<file path="src/rtl/associate_multilane_if.sv">
// Bundle of the three handshakes around the associative neuron: the argument
// stream in, the result stream out, and the error-return path (delta in,
// feedback out). The neuron itself uses the slave view; whatever feeds it
// arguments and deltas, and consumes results and feedback, uses the master view.
// Every stream transfers on a rising edge where valid and ready are both high;
// a raised valid holds with stable data until ready, and ready is ignored
// while its valid is low.
interface associate_multilane_if #(
    parameter int N  = 4,
    parameter int AW = 8,
    parameter int RW = 16
);
    logic                   train;
    logic                   arg_valid;
    logic [N-1:0][AW-1:0]   arg_data;
    logic                   arg_ready;
    logic                   res_valid;
    logic [RW-1:0]          res_data;
    logic                   res_ready;
    logic                   err_valid;
    logic [RW-1:0]          err_data;
    logic                   err_ready;
    logic                   fbk_valid;
    logic [N-1:0][RW-1:0]   fbk_data;
    logic                   fbk_ready;

    modport master (
        output train, arg_valid, arg_data, res_ready, err_valid, err_data, fbk_ready,
        input  arg_ready, res_valid, res_data, err_ready, fbk_valid, fbk_data
    );

    modport slave (
        input  train, arg_valid, arg_data, res_ready, err_valid, err_data, fbk_ready,
        output arg_ready, res_valid, res_data, err_ready, fbk_valid, fbk_data
    );
endinterface

</file>
<file path="src/rtl/associate_multilane.sv">
// Associative neuron with L parallel multiply lanes. Forward pass computes
// sat(bias + sum(w[n]*arg[n] >>> F)) over K = N/L cycles with running
// saturation; in training it returns sat(w[n]*delta >>> F) upstream and then
// applies saturating weight and bias updates, L weights per cycle.
module associate_multilane #(
    parameter int N    = 4,
    parameter int L    = 2,
    parameter int AW   = 8,
    parameter int RW   = 16,
    parameter int F    = 8,
    parameter int RATE = 2
) (
    input  logic                  clock,
    input  logic                  reset,
    associate_multilane_if.slave  bus,
    output logic [2:0]            dbg_state
);
    localparam int K   = N / L;
    localparam int CW  = (K > 1) ? $clog2(K) : 1;
    localparam int NIW = (N > 1) ? $clog2(N) : 1;
    // Wide enough for w*delta plus headroom, so nothing wraps before saturation.
    localparam int XW  = 2 * RW + AW + 2;
    localparam logic signed [XW-1:0] SMAX = {{(XW-RW+1){1'b0}}, {(RW-1){1'b1}}};
    localparam logic signed [XW-1:0] SMIN = {{(XW-RW+1){1'b1}}, {(RW-1){1'b0}}};

    if (N % L != 0) begin : g_bad_lanes
        $fatal(1, "associate_multilane: N must be a multiple of L");
    end

    typedef enum logic [2:0] {
        S_ARG, S_MAC, S_ACC, S_RES, S_DEL, S_ERR, S_FBK, S_UPD
    } state_t;

    function automatic logic signed [RW-1:0] sat_rw(input logic signed [XW-1:0] x);
        if (x > SMAX)      return SMAX[RW-1:0];
        else if (x < SMIN) return SMIN[RW-1:0];
        else               return x[RW-1:0];
    endfunction

    state_t                 state_q, state_d;
    logic [CW-1:0]          cnt_q;
    logic                   cnt_last;
    logic [N-1:0][AW-1:0]   arg_q;
    logic signed [RW-1:0]   delta_q, bias_q, acc_q, res_q;
    logic signed [RW-1:0]   w_q [N];
    logic [N-1:0][RW-1:0]   fbk_q;
    logic signed [XW-1:0]   lane_sum_q, lane_sum_d;
    logic                   res_valid_q, fbk_valid_q;
    logic                   arg_ready, err_ready, arg_hs, res_hs, err_hs, fbk_hs;
    logic [NIW-1:0]         lane_idx [L];
    logic signed [RW-1:0]   fbk_lane [L];
    logic signed [RW-1:0]   w_new [L];

    assign cnt_last  = (cnt_q == CW'(K - 1));
    assign arg_ready = (state_q == S_ARG);
    assign err_ready = (state_q == S_DEL);
    assign arg_hs    = arg_ready && bus.arg_valid;
    assign err_hs    = err_ready && bus.err_valid;
    assign res_hs    = res_valid_q && bus.res_ready;
    assign fbk_hs    = fbk_valid_q && bus.fbk_ready;

    assign bus.arg_ready = arg_ready;
    assign bus.err_ready = err_ready;
    assign bus.res_valid = res_valid_q;
    assign bus.res_data  = res_q;
    assign bus.fbk_valid = fbk_valid_q;
    assign bus.fbk_data  = fbk_q;
    assign dbg_state     = state_q;

    // State register.
    always_ff @(posedge clock) begin
        if (reset) state_q <= S_ARG;
        else       state_q <= state_d;
    end

    // Next-state: pass sequencing and the training branch taken at the result handshake.
    always_comb begin
        state_d = state_q;
        case (state_q)
            S_ARG: if (bus.arg_valid) state_d = S_MAC;
            S_MAC: if (cnt_last)      state_d = S_ACC;
            S_ACC:                    state_d = S_RES;
            S_RES: if (res_hs)        state_d = bus.train ? S_DEL : S_ARG;
            S_DEL: if (bus.err_valid) state_d = S_ERR;
            S_ERR: if (cnt_last)      state_d = S_FBK;
            S_FBK: if (fbk_hs)        state_d = S_UPD;
            S_UPD: if (cnt_last)      state_d = S_ARG;
            default: begin
                state_d = S_ARG;
`ifndef SYNTHESIS
                $error("associate_multilane: invalid state encoding, recovering to ARG");
`endif
            end
        endcase
    end

    // Lane arithmetic for the current lane group: forward products, feedback and new weights.
    always_comb begin
        logic signed [XW-1:0] prod;
        logic signed [RW-1:0] step;
        lane_sum_d = '0;
        prod       = '0;
        step       = '0;
        for (int l = 0; l < L; l++) begin
            lane_idx[l] = NIW'(cnt_q) * NIW'(L) + NIW'(l);
            prod        = (XW'(w_q[lane_idx[l]]) * $signed(XW'(arg_q[lane_idx[l]]))) >>> F;
            lane_sum_d  = lane_sum_d + prod;
            fbk_lane[l] = sat_rw((XW'(w_q[lane_idx[l]]) * XW'(delta_q)) >>> F);
            step        = sat_rw((XW'(delta_q) * $signed(XW'(arg_q[lane_idx[l]]))) >>> (F + RATE));
            w_new[l]    = sat_rw(XW'(w_q[lane_idx[l]]) + XW'(step));
        end
    end

    // Datapath registers: capture, accumulate, output holding, feedback and weight update.
    always_ff @(posedge clock) begin
        if (reset) begin
            cnt_q       <= '0;
            arg_q       <= '0;
            delta_q     <= '0;
            bias_q      <= '0;
            acc_q       <= '0;
            res_q       <= '0;
            fbk_q       <= '0;
            lane_sum_q  <= '0;
            res_valid_q <= 1'b0;
            fbk_valid_q <= 1'b0;
            for (int n = 0; n < N; n++) w_q[n] <= '0;
        end else begin
            if (state_q == S_MAC || state_q == S_ERR || state_q == S_UPD)
                cnt_q <= cnt_last ? '0 : cnt_q + CW'(1);
            else
                cnt_q <= '0;

            if (arg_hs) begin
                arg_q <= bus.arg_data;
                acc_q <= bias_q;
            end
            if (err_hs) delta_q <= bus.err_data;

            // Lane sums are registered; the accumulator lags one cycle, drained in ACC.
            if (state_q == S_MAC) begin
                lane_sum_q <= lane_sum_d;
                if (cnt_q != '0) acc_q <= sat_rw(XW'(acc_q) + lane_sum_q);
            end
            if (state_q == S_ACC) acc_q <= sat_rw(XW'(acc_q) + lane_sum_q);

            if (state_q == S_RES) begin
                if (!res_valid_q) begin
                    res_valid_q <= 1'b1;
                    res_q       <= acc_q;
                end else if (bus.res_ready) begin
                    res_valid_q <= 1'b0;
                end
            end

            if (state_q == S_ERR)
                for (int l = 0; l < L; l++) fbk_q[lane_idx[l]] <= fbk_lane[l];

            if (state_q == S_FBK) begin
                if (!fbk_valid_q)        fbk_valid_q <= 1'b1;
                else if (bus.fbk_ready)  fbk_valid_q <= 1'b0;
            end

            if (state_q == S_UPD) begin
                for (int l = 0; l < L; l++) w_q[lane_idx[l]] <= w_new[l];
                if (cnt_q == '0) bias_q <= sat_rw(XW'(bias_q) + XW'(delta_q >>> RATE));
            end
        end
    end
endmodule

</file>
<file path="src/flat_wrapper.sv">
// flat-port wrapper written by rule: the top's interface ports become plain ports
module associate_multilane_flat 
#(
    parameter int N    = 4,
    parameter int L    = 2,
    parameter int AW   = 8,
    parameter int RW   = 16,
    parameter int F    = 8,
    parameter int RATE = 2
)
  (clock, reset, dbg_state, bus_train, bus_arg_valid, bus_arg_data, bus_res_ready, bus_err_valid, bus_err_data, bus_fbk_ready, bus_arg_ready, bus_res_valid, bus_res_data, bus_err_ready, bus_fbk_valid, bus_fbk_data);
  associate_multilane_if #(.N(N), .AW(AW), .RW(RW)) bus_i ();
  input  logic clock;
  input  logic reset;
  output logic [2:0] dbg_state;
  input wire logic [$bits(bus_i.train)-1:0] bus_train;
  input wire logic [$bits(bus_i.arg_valid)-1:0] bus_arg_valid;
  input wire logic [$bits(bus_i.arg_data)-1:0] bus_arg_data;
  input wire logic [$bits(bus_i.res_ready)-1:0] bus_res_ready;
  input wire logic [$bits(bus_i.err_valid)-1:0] bus_err_valid;
  input wire logic [$bits(bus_i.err_data)-1:0] bus_err_data;
  input wire logic [$bits(bus_i.fbk_ready)-1:0] bus_fbk_ready;
  output wire logic [$bits(bus_i.arg_ready)-1:0] bus_arg_ready;
  output wire logic [$bits(bus_i.res_valid)-1:0] bus_res_valid;
  output wire logic [$bits(bus_i.res_data)-1:0] bus_res_data;
  output wire logic [$bits(bus_i.err_ready)-1:0] bus_err_ready;
  output wire logic [$bits(bus_i.fbk_valid)-1:0] bus_fbk_valid;
  output wire logic [$bits(bus_i.fbk_data)-1:0] bus_fbk_data;
  assign bus_i.train = bus_train;
  assign bus_i.arg_valid = bus_arg_valid;
  assign bus_i.arg_data = bus_arg_data;
  assign bus_i.res_ready = bus_res_ready;
  assign bus_i.err_valid = bus_err_valid;
  assign bus_i.err_data = bus_err_data;
  assign bus_i.fbk_ready = bus_fbk_ready;
  assign bus_arg_ready = bus_i.arg_ready;
  assign bus_res_valid = bus_i.res_valid;
  assign bus_res_data = bus_i.res_data;
  assign bus_err_ready = bus_i.err_ready;
  assign bus_fbk_valid = bus_i.fbk_valid;
  assign bus_fbk_data = bus_i.fbk_data;
  associate_multilane #(.N(N), .L(L), .AW(AW), .RW(RW), .F(F), .RATE(RATE)) u_core (.clock(clock), .reset(reset), .bus(bus_i), .dbg_state(dbg_state));
endmodule
</file>
<file path="config.mk">
export PLATFORM = asap7
export DESIGN_NAME = associate_multilane_flat
export DESIGN_NICKNAME = d
export VERILOG_FILES = /design/src/rtl/associate_multilane_if.sv /design/src/rtl/associate_multilane.sv /design/src/flat_wrapper.sv
export SDC_FILE = /design/constraint.sdc
export NUM_CORES = 2
export LEC_CHECK = 0
export BUFFER_PORTS_ARGS = -buffer_cell BUFx2_ASAP7_75t_R
export CORE_UTILIZATION = 60
export CORNER = TC
export CTS_CLUSTER_SIZE = 8
export DETAILED_ROUTE_END_ITERATION = 8
export PLACE_DENSITY = 0.87
export SLEW_MARGIN = 40
export SYNTH_ARGS = -nofsm -noshare
export SYNTH_HDL_FRONTEND = slang
export SYNTH_SLANG_ARGS = --single-unit
</file>
<file path="constraint.sdc">
# times in ps, capacitances in fF
create_clock -name clock -period 3060 [get_ports clock]
set_input_delay 459 -clock clock [delete_from_list [all_inputs] [get_ports clock]]
set_output_delay 459 -clock clock [all_outputs]
set_load 1 [all_outputs]
</file>
<file path="asap7_excerpts/config.mk">
# From asap7/config.mk (excerpt)
# A value set with ?= is a default, which the design's own settings replace.
export DONT_USE_CELLS          = *x1p*_ASAP7* *xp*_ASAP7*
export DONT_USE_CELLS          += SDF* ICG*
export IO_PLACER_H             ?= M4
export IO_PLACER_V             ?= M5
export MIN_ROUTING_LAYER       ?= M2
export MIN_CLK_ROUTING_LAYER   ?= M4
export MAX_ROUTING_LAYER       ?= M7
</file>
<file path="asap7_excerpts/tech.lef">
# From asap7/lef/asap7_tech_1x_201209.lef (excerpt)
LAYER M2
  TYPE ROUTING ;
  DIRECTION HORIZONTAL ;
  WIDTH 0.018 ;
  PITCH 0.045 0.036 ;
END M2
LAYER M3
  TYPE ROUTING ;
  DIRECTION VERTICAL ;
  PITCH 0.036 ;
  WIDTH 0.018 ;
END M3
LAYER M4
  TYPE ROUTING ;
  DIRECTION HORIZONTAL ;
  PITCH 0.048 ;
  WIDTH 0.024 ;
END M4
LAYER M5
  TYPE ROUTING ;
  DIRECTION VERTICAL ;
  PITCH 0.048 ;
  WIDTH 0.024 ;
END M5
LAYER M6
  TYPE ROUTING ;
  DIRECTION HORIZONTAL ;
  PITCH 0.064 ;
  WIDTH 0.032 ;
END M6
LAYER M7
  TYPE ROUTING ;
  DIRECTION VERTICAL ;
  PITCH 0.064 ;
  WIDTH 0.032 ;
  TYPE ROUTING ;
  DIRECTION VERTICAL ;
END M7
# From asap7/lef/asap7sc7p5t_28_R_1x_220121a.lef (excerpt)
SITE asap7sc7p5t
  CLASS CORE ;
  SIZE 0.054 BY 0.270 ;
END asap7sc7p5t
</file>
<file path="asap7_excerpts/setRC.tcl">
# From asap7/setRC.tcl (excerpt)
# kohm/um and fF/um, for estimates until the routed wires are extracted.
set_layer_rc -layer M2 -resistance 4.62311E-02 -capacitance 1.84542E-01
set_layer_rc -layer M3 -resistance 3.63251E-02 -capacitance 1.53955E-01
set_layer_rc -layer M4 -resistance 2.03083E-02 -capacitance 1.89434E-01
set_layer_rc -layer M5 -resistance 1.93005E-02 -capacitance 1.71593E-01
set_layer_rc -layer M6 -resistance 1.18619E-02 -capacitance 1.76146E-01
set_layer_rc -layer M7 -resistance 1.25311E-02 -capacitance 1.47030E-01
set_wire_rc -signal -resistance 3.23151E-02 -capacitance 1.73323E-01
set_wire_rc -clock -resistance 5.13971E-02 -capacitance 1.44549E-01
</file>
<file path="asap7_excerpts/cells.lib">
/* Parts of the Liberty data used for synthesis and timing (excerpt, values as in the source). It
   holds, for a selection of cell families, the type with the most instances after synthesis. It
   also covers part of the worst setup path after synthesis. Delay tables are given for some arcs of
   that path. Of an arc's conditions, only those that set its delay on the path are kept. All files
   have the units and conditions of the first. Everything else is left out. */
/* asap7/lib/NLDM/asap7sc7p5t_AO_RVT_TT_nldm_211120.lib.gz */
library (asap7sc7p5t_AO_RVT_TT_nldm_211120) {
  delay_model : table_lookup;
  capacitive_load_unit (1,ff);
  leakage_power_unit : "1pW";
  time_unit : "1ps";
  voltage_unit : "1V";
  nom_temperature : 25;
  nom_voltage : 0.7;
  operating_conditions (PVT_0P7V_25C) {
    process : 1;
    temperature : 25;
    voltage : 0.7;
  }
  lu_table_template (delay_template_7x7_x1) {
    variable_1 : input_net_transition;
    variable_2 : total_output_net_capacitance;
  }
  cell (AO221x1_ASAP7_75t_R) {
    area : 0.1458;
    pin (Y) {
      direction : output;
      function : "(A1 * A2) + (B1 * B2) + (C)";
      timing () {
        related_pin : "A2";
        timing_sense : positive_unate;
        timing_type : combinational;
        when : "(A1 * B1 * !B2 * !C)";
        cell_fall (delay_template_7x7_x1) {
          index_1 ("5, 10, 20, 40, 80, 160, 320");
          index_2 ("0.72, 1.44, 2.88, 5.76, 11.52, 23.04, 46.08");
          values ( \
            "29.4369, 33.0056, 38.9583, 49.2764, 68.417, 105.92, 180.633", \
            "30.7324, 34.3262, 40.2662, 50.5874, 69.7405, 107.228, 181.943", \
            "32.96, 36.5586, 42.5101, 52.8192, 71.9826, 109.478, 184.189", \
            "36.8443, 40.4554, 46.4079, 56.742, 75.904, 113.389, 188.104", \
            "42.5604, 46.3394, 52.4755, 62.9746, 82.2067, 119.742, 194.447", \
            "50.7205, 54.7259, 61.1414, 71.9487, 91.3744, 129.072, 203.753", \
            "61.9792, 66.3897, 73.3545, 84.6073, 104.347, 142.064, 216.844" \
          );
        }
      }
    }
    pin (A1) {
      direction : input;
      capacitance : 0.47191;
    }
    pin (A2) {
      direction : input;
      capacitance : 0.437606;
    }
    pin (B1) {
      direction : input;
      capacitance : 0.517836;
    }
    pin (B2) {
      direction : input;
      capacitance : 0.484954;
    }
    pin (C) {
      direction : input;
      capacitance : 0.481658;
    }
  }
}
/* asap7/lib/NLDM/asap7sc7p5t_INVBUF_RVT_TT_nldm_220122.lib.gz */
library (asap7sc7p5t_INVBUF_RVT_TT_nldm_211120) {
  cell (INVx1_ASAP7_75t_R) {
    area : 0.04374;
    leakage_power () {
      value : 51.1588;
    }
    pin (Y) {
      direction : output;
      function : "!A";
    }
    pin (A) {
      direction : input;
      capacitance : 0.619928;
    }
  }
}
/* asap7/lib/NLDM/asap7sc7p5t_SIMPLE_RVT_TT_nldm_211120.lib.gz */
library (asap7sc7p5t_SIMPLE_RVT_TT_nldm_211120) {
  lu_table_template (delay_template_7x7_x1) {
    variable_1 : input_net_transition;
    variable_2 : total_output_net_capacitance;
  }
  cell (AND2x2_ASAP7_75t_R) {
    area : 0.08748;
    leakage_power () {
      value : 149.786;
    }
    pin (Y) {
      direction : output;
      function : "(A * B)";
    }
    pin (A) {
      direction : input;
      capacitance : 0.483326;
    }
    pin (B) {
      direction : input;
      capacitance : 0.526322;
    }
  }
  cell (FAx1_ASAP7_75t_R) {
    area : 0.20412;
    leakage_power () {
      value : 212.189;
    }
    pin (CON) {
      direction : output;
      function : "(!A * !B) + (!A * !CI) + (!B * !CI)";
      timing () {
        related_pin : "CI";
        timing_sense : negative_unate;
        timing_type : combinational;
        when : "(A * !B)";
        cell_fall (delay_template_7x7_x1) {
          index_1 ("5, 10, 20, 40, 80, 160, 320");
          index_2 ("0.72, 1.44, 2.88, 5.76, 11.52, 23.04, 46.08");
          values ( \
            "14.1164, 18.3907, 26.7797, 43.4338, 76.6163, 142.876, 275.386", \
            "15.781, 20.0678, 28.4641, 45.1133, 78.242, 144.532, 277.067", \
            "18.8853, 23.1991, 31.6901, 48.2413, 81.5051, 147.708, 280.161", \
            "24.4416, 29.6789, 38.1638, 54.9147, 88.1026, 154.165, 286.558", \
            "31.9266, 38.7484, 50.0536, 68.5818, 101.608, 168.002, 300.428", \
            "41.321, 50.6733, 65.5858, 90.7151, 128.481, 194.464, 326.891", \
            "53.2781, 65.7191, 86.0098, 119.375, 171.071, 249.173, 382.006" \
          );
        }
      }
    }
    pin (SN) {
      direction : output;
      function : "(A * B * !CI) + (A * !B * CI) + (!A * B * CI) + (!A * !B * !CI)";
    }
    pin (A) {
      direction : input;
      capacitance : 1.82696;
    }
    pin (B) {
      direction : input;
      capacitance : 1.99671;
    }
    pin (CI) {
      direction : input;
      capacitance : 1.49446;
    }
  }
  cell (NOR2x1_ASAP7_75t_R) {
    area : 0.08748;
    leakage_power () {
      value : 82.0628;
    }
    pin (Y) {
      direction : output;
      function : "(!A * !B)";
    }
    pin (A) {
      direction : input;
      capacitance : 1.00136;
    }
    pin (B) {
      direction : input;
      capacitance : 1.01718;
    }
  }
  cell (OR3x1_ASAP7_75t_R) {
    area : 0.08748;
    pin (Y) {
      direction : output;
      function : "(A) + (B) + (C)";
      timing () {
        related_pin : "B";
        timing_sense : positive_unate;
        timing_type : combinational;
        cell_rise (delay_template_7x7_x1) {
          index_1 ("5, 10, 20, 40, 80, 160, 320");
          index_2 ("0.72, 1.44, 2.88, 5.76, 11.52, 23.04, 46.08");
          values ( \
            "13.835, 16.9088, 22.7416, 34.1775, 56.9089, 102.297, 192.989", \
            "15.564, 18.6326, 24.4727, 35.9151, 58.6513, 104.04, 194.734", \
            "18.5964, 21.6863, 27.5411, 39.0138, 61.7936, 107.149, 197.887", \
            "22.7478, 25.8686, 31.7771, 43.2836, 66.0511, 111.463, 202.177", \
            "28.2969, 31.4438, 37.3344, 48.8049, 71.7245, 117.19, 207.858", \
            "35.3496, 38.7073, 44.6286, 56.1119, 78.9543, 124.601, 215.412", \
            "43.5154, 47.1063, 53.3978, 64.7669, 87.5583, 133.073, 224.447" \
          );
        }
      }
    }
    pin (A) {
      direction : input;
      capacitance : 0.591509;
    }
    pin (B) {
      direction : input;
      capacitance : 0.553062;
    }
    pin (C) {
      direction : input;
      capacitance : 0.553348;
    }
  }
  cell (XNOR2x2_ASAP7_75t_R) {
    area : 0.16038;
    leakage_power () {
      value : 236.537;
    }
    pin (Y) {
      direction : output;
      function : "(A * B) + (!A * !B)";
    }
    pin (A) {
      direction : input;
      capacitance : 0.972655;
    }
    pin (B) {
      direction : input;
      capacitance : 0.940348;
    }
  }
}
</file>
Use of the excerpt's cells after synthesis --
Instances and area:
- INVx1 | count 1455, total area 63.642 um^2
- FAx1 | count 822, total area 167.787 um^2
- NOR2x1 | count 647, total area 56.600 um^2
- XNOR2x2 | count 421, total area 67.520 um^2
- AND2x2 | count 367, total area 32.105 um^2
- OR3x1 | count 128, total area 11.197 um^2
- AO221x1 | count 13, total area 1.895 um^2
- other types (43) | count 2752, total area 344.934 um^2
- all cells | count 6605, total area 745.680 um^2

Slew, load and delay along the worst setup path after synthesis --
No wires, ideal clock.
Start of the path: path kind flip-flop to flip-flop, launch clock arrival 0.0 ps
Arc by arc:
- DFFHQNx1 | timing arc CLK -> QN, edge in and out rise -> fall, slew at the input 0.0 ps, fanout 1, output load 2.34 fF, cell delay 54.1 ps
- BUFx12f | timing arc A -> Y, edge in and out fall -> fall, slew at the input 31.2 ps, fanout 9, output load 8.63 fF, cell delay 26.2 ps
- INVx2 | timing arc A -> Y, edge in and out fall -> rise, slew at the input 11.0 ps, fanout 6, output load 3.35 fF, cell delay 12.5 ps
- BUFx2 | timing arc A -> Y, edge in and out rise -> rise, slew at the input 17.0 ps, fanout 10, output load 5.99 fF, cell delay 31.0 ps
- BUFx2 | timing arc A -> Y, edge in and out rise -> rise, slew at the input 29.9 ps, fanout 10, output load 6.93 fF, cell delay 36.6 ps
- BUFx2 | timing arc A -> Y, edge in and out rise -> rise, slew at the input 34.2 ps, fanout 10, output load 7.62 fF, cell delay 39.2 ps
- BUFx2 | timing arc A -> Y, edge in and out rise -> rise, slew at the input 37.2 ps, fanout 10, output load 8.13 fF, cell delay 41.1 ps
- BUFx2 | timing arc A -> Y, edge in and out rise -> rise, slew at the input 39.5 ps, fanout 10, output load 8.12 fF, cell delay 41.7 ps
- BUFx2 | timing arc A -> Y, edge in and out rise -> rise, slew at the input 39.4 ps, fanout 10, output load 7.03 fF, cell delay 39.5 ps
- BUFx2 | timing arc A -> Y, edge in and out rise -> rise, slew at the input 34.8 ps, fanout 10, output load 6.08 fF, cell delay 36.3 ps
- AO21x1 | timing arc A1 -> Y, edge in and out rise -> rise, slew at the input 30.7 ps, fanout 1, output load 0.53 fF, cell delay 20.9 ps
- BUFx2 | timing arc A -> Y, edge in and out rise -> rise, slew at the input 10.0 ps, fanout 9, output load 5.23 fF, cell delay 27.2 ps
- [... 20 more ...]
- OR3x1 | timing arc B -> Y, edge in and out rise -> rise, slew at the input 20.1 ps, fanout 1, output load 1.49 fF, cell delay 21.9 ps
- FAx1 | timing arc CI -> CON, edge in and out rise -> fall, slew at the input 16.5 ps, fanout 1, output load 0.62 fF, cell delay 17.2 ps
- INVx1 | timing arc A -> Y, edge in and out fall -> rise, slew at the input 22.9 ps, fanout 2, output load 1.57 fF, cell delay 16.6 ps
- MAJx2 | timing arc A -> Y, edge in and out rise -> rise, slew at the input 19.6 ps, fanout 1, output load 0.99 fF, cell delay 25.6 ps
- NAND2x1 | timing arc B -> Y, edge in and out rise -> fall, slew at the input 11.0 ps, fanout 2, output load 1.43 fF, cell delay 10.5 ps
- AO221x1 | timing arc A2 -> Y, edge in and out fall -> fall, slew at the input 13.1 ps, fanout 2, output load 1.50 fF, cell delay 35.3 ps
- AO222x2 | timing arc B1 -> Y, edge in and out fall -> fall, slew at the input 17.5 ps, fanout 1, output load 0.39 fF, cell delay 41.2 ps
- OA211x2 | timing arc B -> Y, edge in and out fall -> fall, slew at the input 12.0 ps, fanout 2, output load 1.93 fF, cell delay 38.9 ps
- MAJx2 | timing arc C -> Y, edge in and out fall -> fall, slew at the input 17.3 ps, fanout 1, output load 0.96 fF, cell delay 29.6 ps
- MAJx2 | timing arc C -> Y, edge in and out fall -> fall, slew at the input 10.7 ps, fanout 2, output load 2.07 fF, cell delay 30.5 ps
- OR3x1 | timing arc B -> Y, edge in and out fall -> fall, slew at the input 14.4 ps, fanout 1, output load 0.40 fF, cell delay 28.0 ps
- OA211x2 | timing arc C -> Y, edge in and out fall -> fall, slew at the input 10.4 ps, fanout 1, output load 0.56 fF, cell delay 36.3 ps
At the end point: arrival time 1446.7 ps, required time 3053.2 ps, slack 1606.5 ps

==> impl_metrics.csv <==
group,metric,value,unit
floorplanning,die_h,37.3,um
worst_setup_path,cp_max_fo,40,
power_and_ir_drop,p_per_area,517,mW/mm2
cts,cts_max_path_buffers,3,
worst_setup_path,path_buf_inv,11,
sta,skew,14.0,ps
route,vias,53700,
cts,cts.sinks,248,
cts,cts_buffers,37,
global_route,grt_max_degree,69,
sta,max_slew_margin,38.6,%
sta,finalSetupViolations,0,
final_layout,layout-drive-gt1-share,34.3,%
worst_setup_path,cp.arrival,1587,ps
floorplanning,die_area,0.00139,mm2
final_layout,final_common_cell,"INVx1",
final_layout,final_cell_mix,"INVx1, FAx1, NOR2x1",
cts,clk_pin_slew,11,ps
synth,synthArstFlopShare,0,%
sta,worst_pin_slew,197,ps
sta,rsz0062_at_grt,"no",
final_layout,antenna_cells,0,
sta,setup_slack,1563,ps
floorplanning,core,0.00124,mm2
synth,yosysSeqAreaShare,9.70,%
worst_setup_path,slowest_delay,120,ps
cts,cts-root-buf,"BUFx8",
sta,drv_slew,0,
sta,period_minus_slack,1497,ps
placement,globalplace.congestion,0.636,
floorplanning,io_pins,142,
min_path,hp-start,"u_core.w_q[0][2]",
final_layout,area_delta_synth_final,3.28,%
worst_setup_path,crit_start,"u_core.cnt_last",
cts,clock_latency,103,ps
synth,synth_nets,7482,
route,drc_errors,0,
sta,setup_tns,0,ps
worst_setup_path,r2r_start,"u_core.cnt_last",
placement,placedCellCount,6793,
synth,syn_area,746,um2
worst_setup_path,startpoint_type,"flip-flop",
sta,period_share,48.9,%
worst_setup_path,critical_path.top_delay_family,"adder cells",
global_route,grt_pass1_wl,26900,um
global_route,globalRouteTotalUtil,14.9,%
final_layout,post-route-util,62.3,%
sta,max_freq,0.668,GHz
worst_setup_path,rr_worst_depth,38,
power_and_ir_drop,leakagePower,821,nW
status,outcome,"finished, final reports clean",
route,avgRoutedWirePerCell,2.50,um
worst_setup_path,r2r-end,"u_core.lane_sum_q[40]",
cts,cts_hold_buf,0,
cts,cts_max_level,2,
worst_setup_path,endpoint_kind,"flip-flop",
min_path,hold_class,"flip-flop to flip-flop",
sta,hold_viol,0,
worst_setup_path,r2r_slack,1563,ps
worst_setup_path,crit_type,"flip-flop to flip-flop",
route,drt_first_pass_iters,5,
cts,cts_tree,"done",
power_and_ir_drop,vdd_ir_drop_max,0.431,mV
global_route,grt_overflow,0,
global_route,grt_pass1_vias,51900,
worst_setup_path,cp.depth,38,
synth,avgSynthCellArea,0.113,um2
route,drtAntennaViolNets,0,
synth,ys_seq_elements,248,
worst_setup_path,slowest_stage,"FAx1",
worst_setup_path,endpoint,"u_core.lane_sum_q[40]",
route,drt_iter0_drc,1421,
placement,portBuffers,141,
final_layout,fin_nets,7421,
cts,cts_setup_buffers,0,
cts,ctsResizeCount,0,
worst_setup_path,worst_ep_required_time,3150,ps
placement,place_hpwl,13400,um
route,viasPerCell,7.80,
synth,ys_warn_count,1,
synth,synthCells,6605,
floorplanning,std_cell_rows,130,
synth,synth_ff_type,"DFFHQNx1",
run,cap_violations,0,
route,wl,17200,um
final_layout,fillers,5304,
placement,pre_cts_ws,1546,ps
synth,synth.distinct_cells,50,
sta,hold_ws,52.2,ps
floorplanning,die_w,37.3,um
floorplanning,start_util,60.3,%
final_layout,layout.cells.non_filler,6888,
[worst min-delay path by stage]
stage	end	slack, ps	cells after the start
floorplan	u_core.w_q[0][2]	49	1
finish	u_core.w_q[0][2]	52	1
CTS	u_core.w_q[0][2]	52	1
global placement	u_core.w_q[0][2]	50	1
detailed placement	u_core.w_q[0][2]	52	1
global route	u_core.w_q[0][2]	53	1
[stage by stage]
stage	cell area, um2	total power (W)
CTS	763	0.000392
global placement	744	0.000257
global route	770	0.000407
finish	770	0.000398
floorplan	746	0.000244
detailed placement	749	0.000261
[layer usage]
| metal | wire (um) | vias to the layer above | GRT usage (%) |
|---|---|---|---|
| M7 | 0 | - | 0 |
| M6 | 20 | 0 | 0 |
| M5 | 689 | 29 | 3.61 |
| M4 | 3190 | 518 | 5.83 |
| M3 | 8650 | 5050 | 31.0 |
| M2 | 4680 | 29800 | 32.1 |
| M1 | - | 18300 | - |
[final cells by class]
cell class	instances	area, um2	share of cell area (%)
multi-input combinational	4529	582	75.6
inverter	1456	63.8	8.28
tap	326	9.51	1.23
clock inverter	4	1.47	0.191
timing repair buffer	272	28.5	3.70
sequential	248	72.5	9.41
clock buffer	53	12.3	1.60
[sequential cells by signal, summed over array words and instances, names as in the netlist]
name	count
u_core.bias_q	16
u_core.dbg_state	3
u_core.bus.res_data	16
u_core.bus.fbk_data	64
u_core.acc_q	16
u_core.w_q	64
u_core.bus.fbk_valid	1
u_core.lane_sum_q	18
u_core.arg_q	32
u_core.cnt_last	1
u_core.delta_q	16
u_core.bus.res_valid	1
[report_power, final]
part	switching [W]	internal, W	leakage (nW)
clock	0.0000492	0.0000838	20.0
combinational	0.0000912	0.0000663	746
sequential	0.00000485	0.000102	55.3
total	0.000145	0.000252	821
[cells by family (layout without fill, tap and decap cells)]
| logic type | Yosys count | in the layout | share of synthesized area, % |
|---|---|---|---|
| buf+inv | 1828 | 1785 | 12.2 |
| fa+ha+maj | 1063 | 1063 | 26.7 |
| flops | 248 | 248 | 9.70 |
| simple gates | 1964 | 1964 | 23.5 |
| xor+xnor | 620 | 620 | 13.3 |
| compound gates | 882 | 882 | 14.5 |
[synthesized netlist by cell type, drive strengths merged, types with 22 or more instances]
cell type	count	share of area, %
INV	1456	8.5
FA	822	23
NOR2	647	7.6
XNOR2	427	9.2
BUF	372	3.7
AND2	369	4.3
NAND2	309	3.6
OR2	302	3.5
DFFHQN	248	9.7
MAJ	241	4.2
AO21	217	2.5
XOR2	193	4.2
OA211	180	2.8
OA21	137	1.9
OR3	128	1.5
AND3	123	1.4
AOI221	68	1.9
AOI21	57	0.89
OAI21	53	0.83
AO32	42	0.66
AOI211	34	0.80
AND4	23	0.31
OR4	22	0.30
Note: power is estimated with default switching activity, not from simulation.
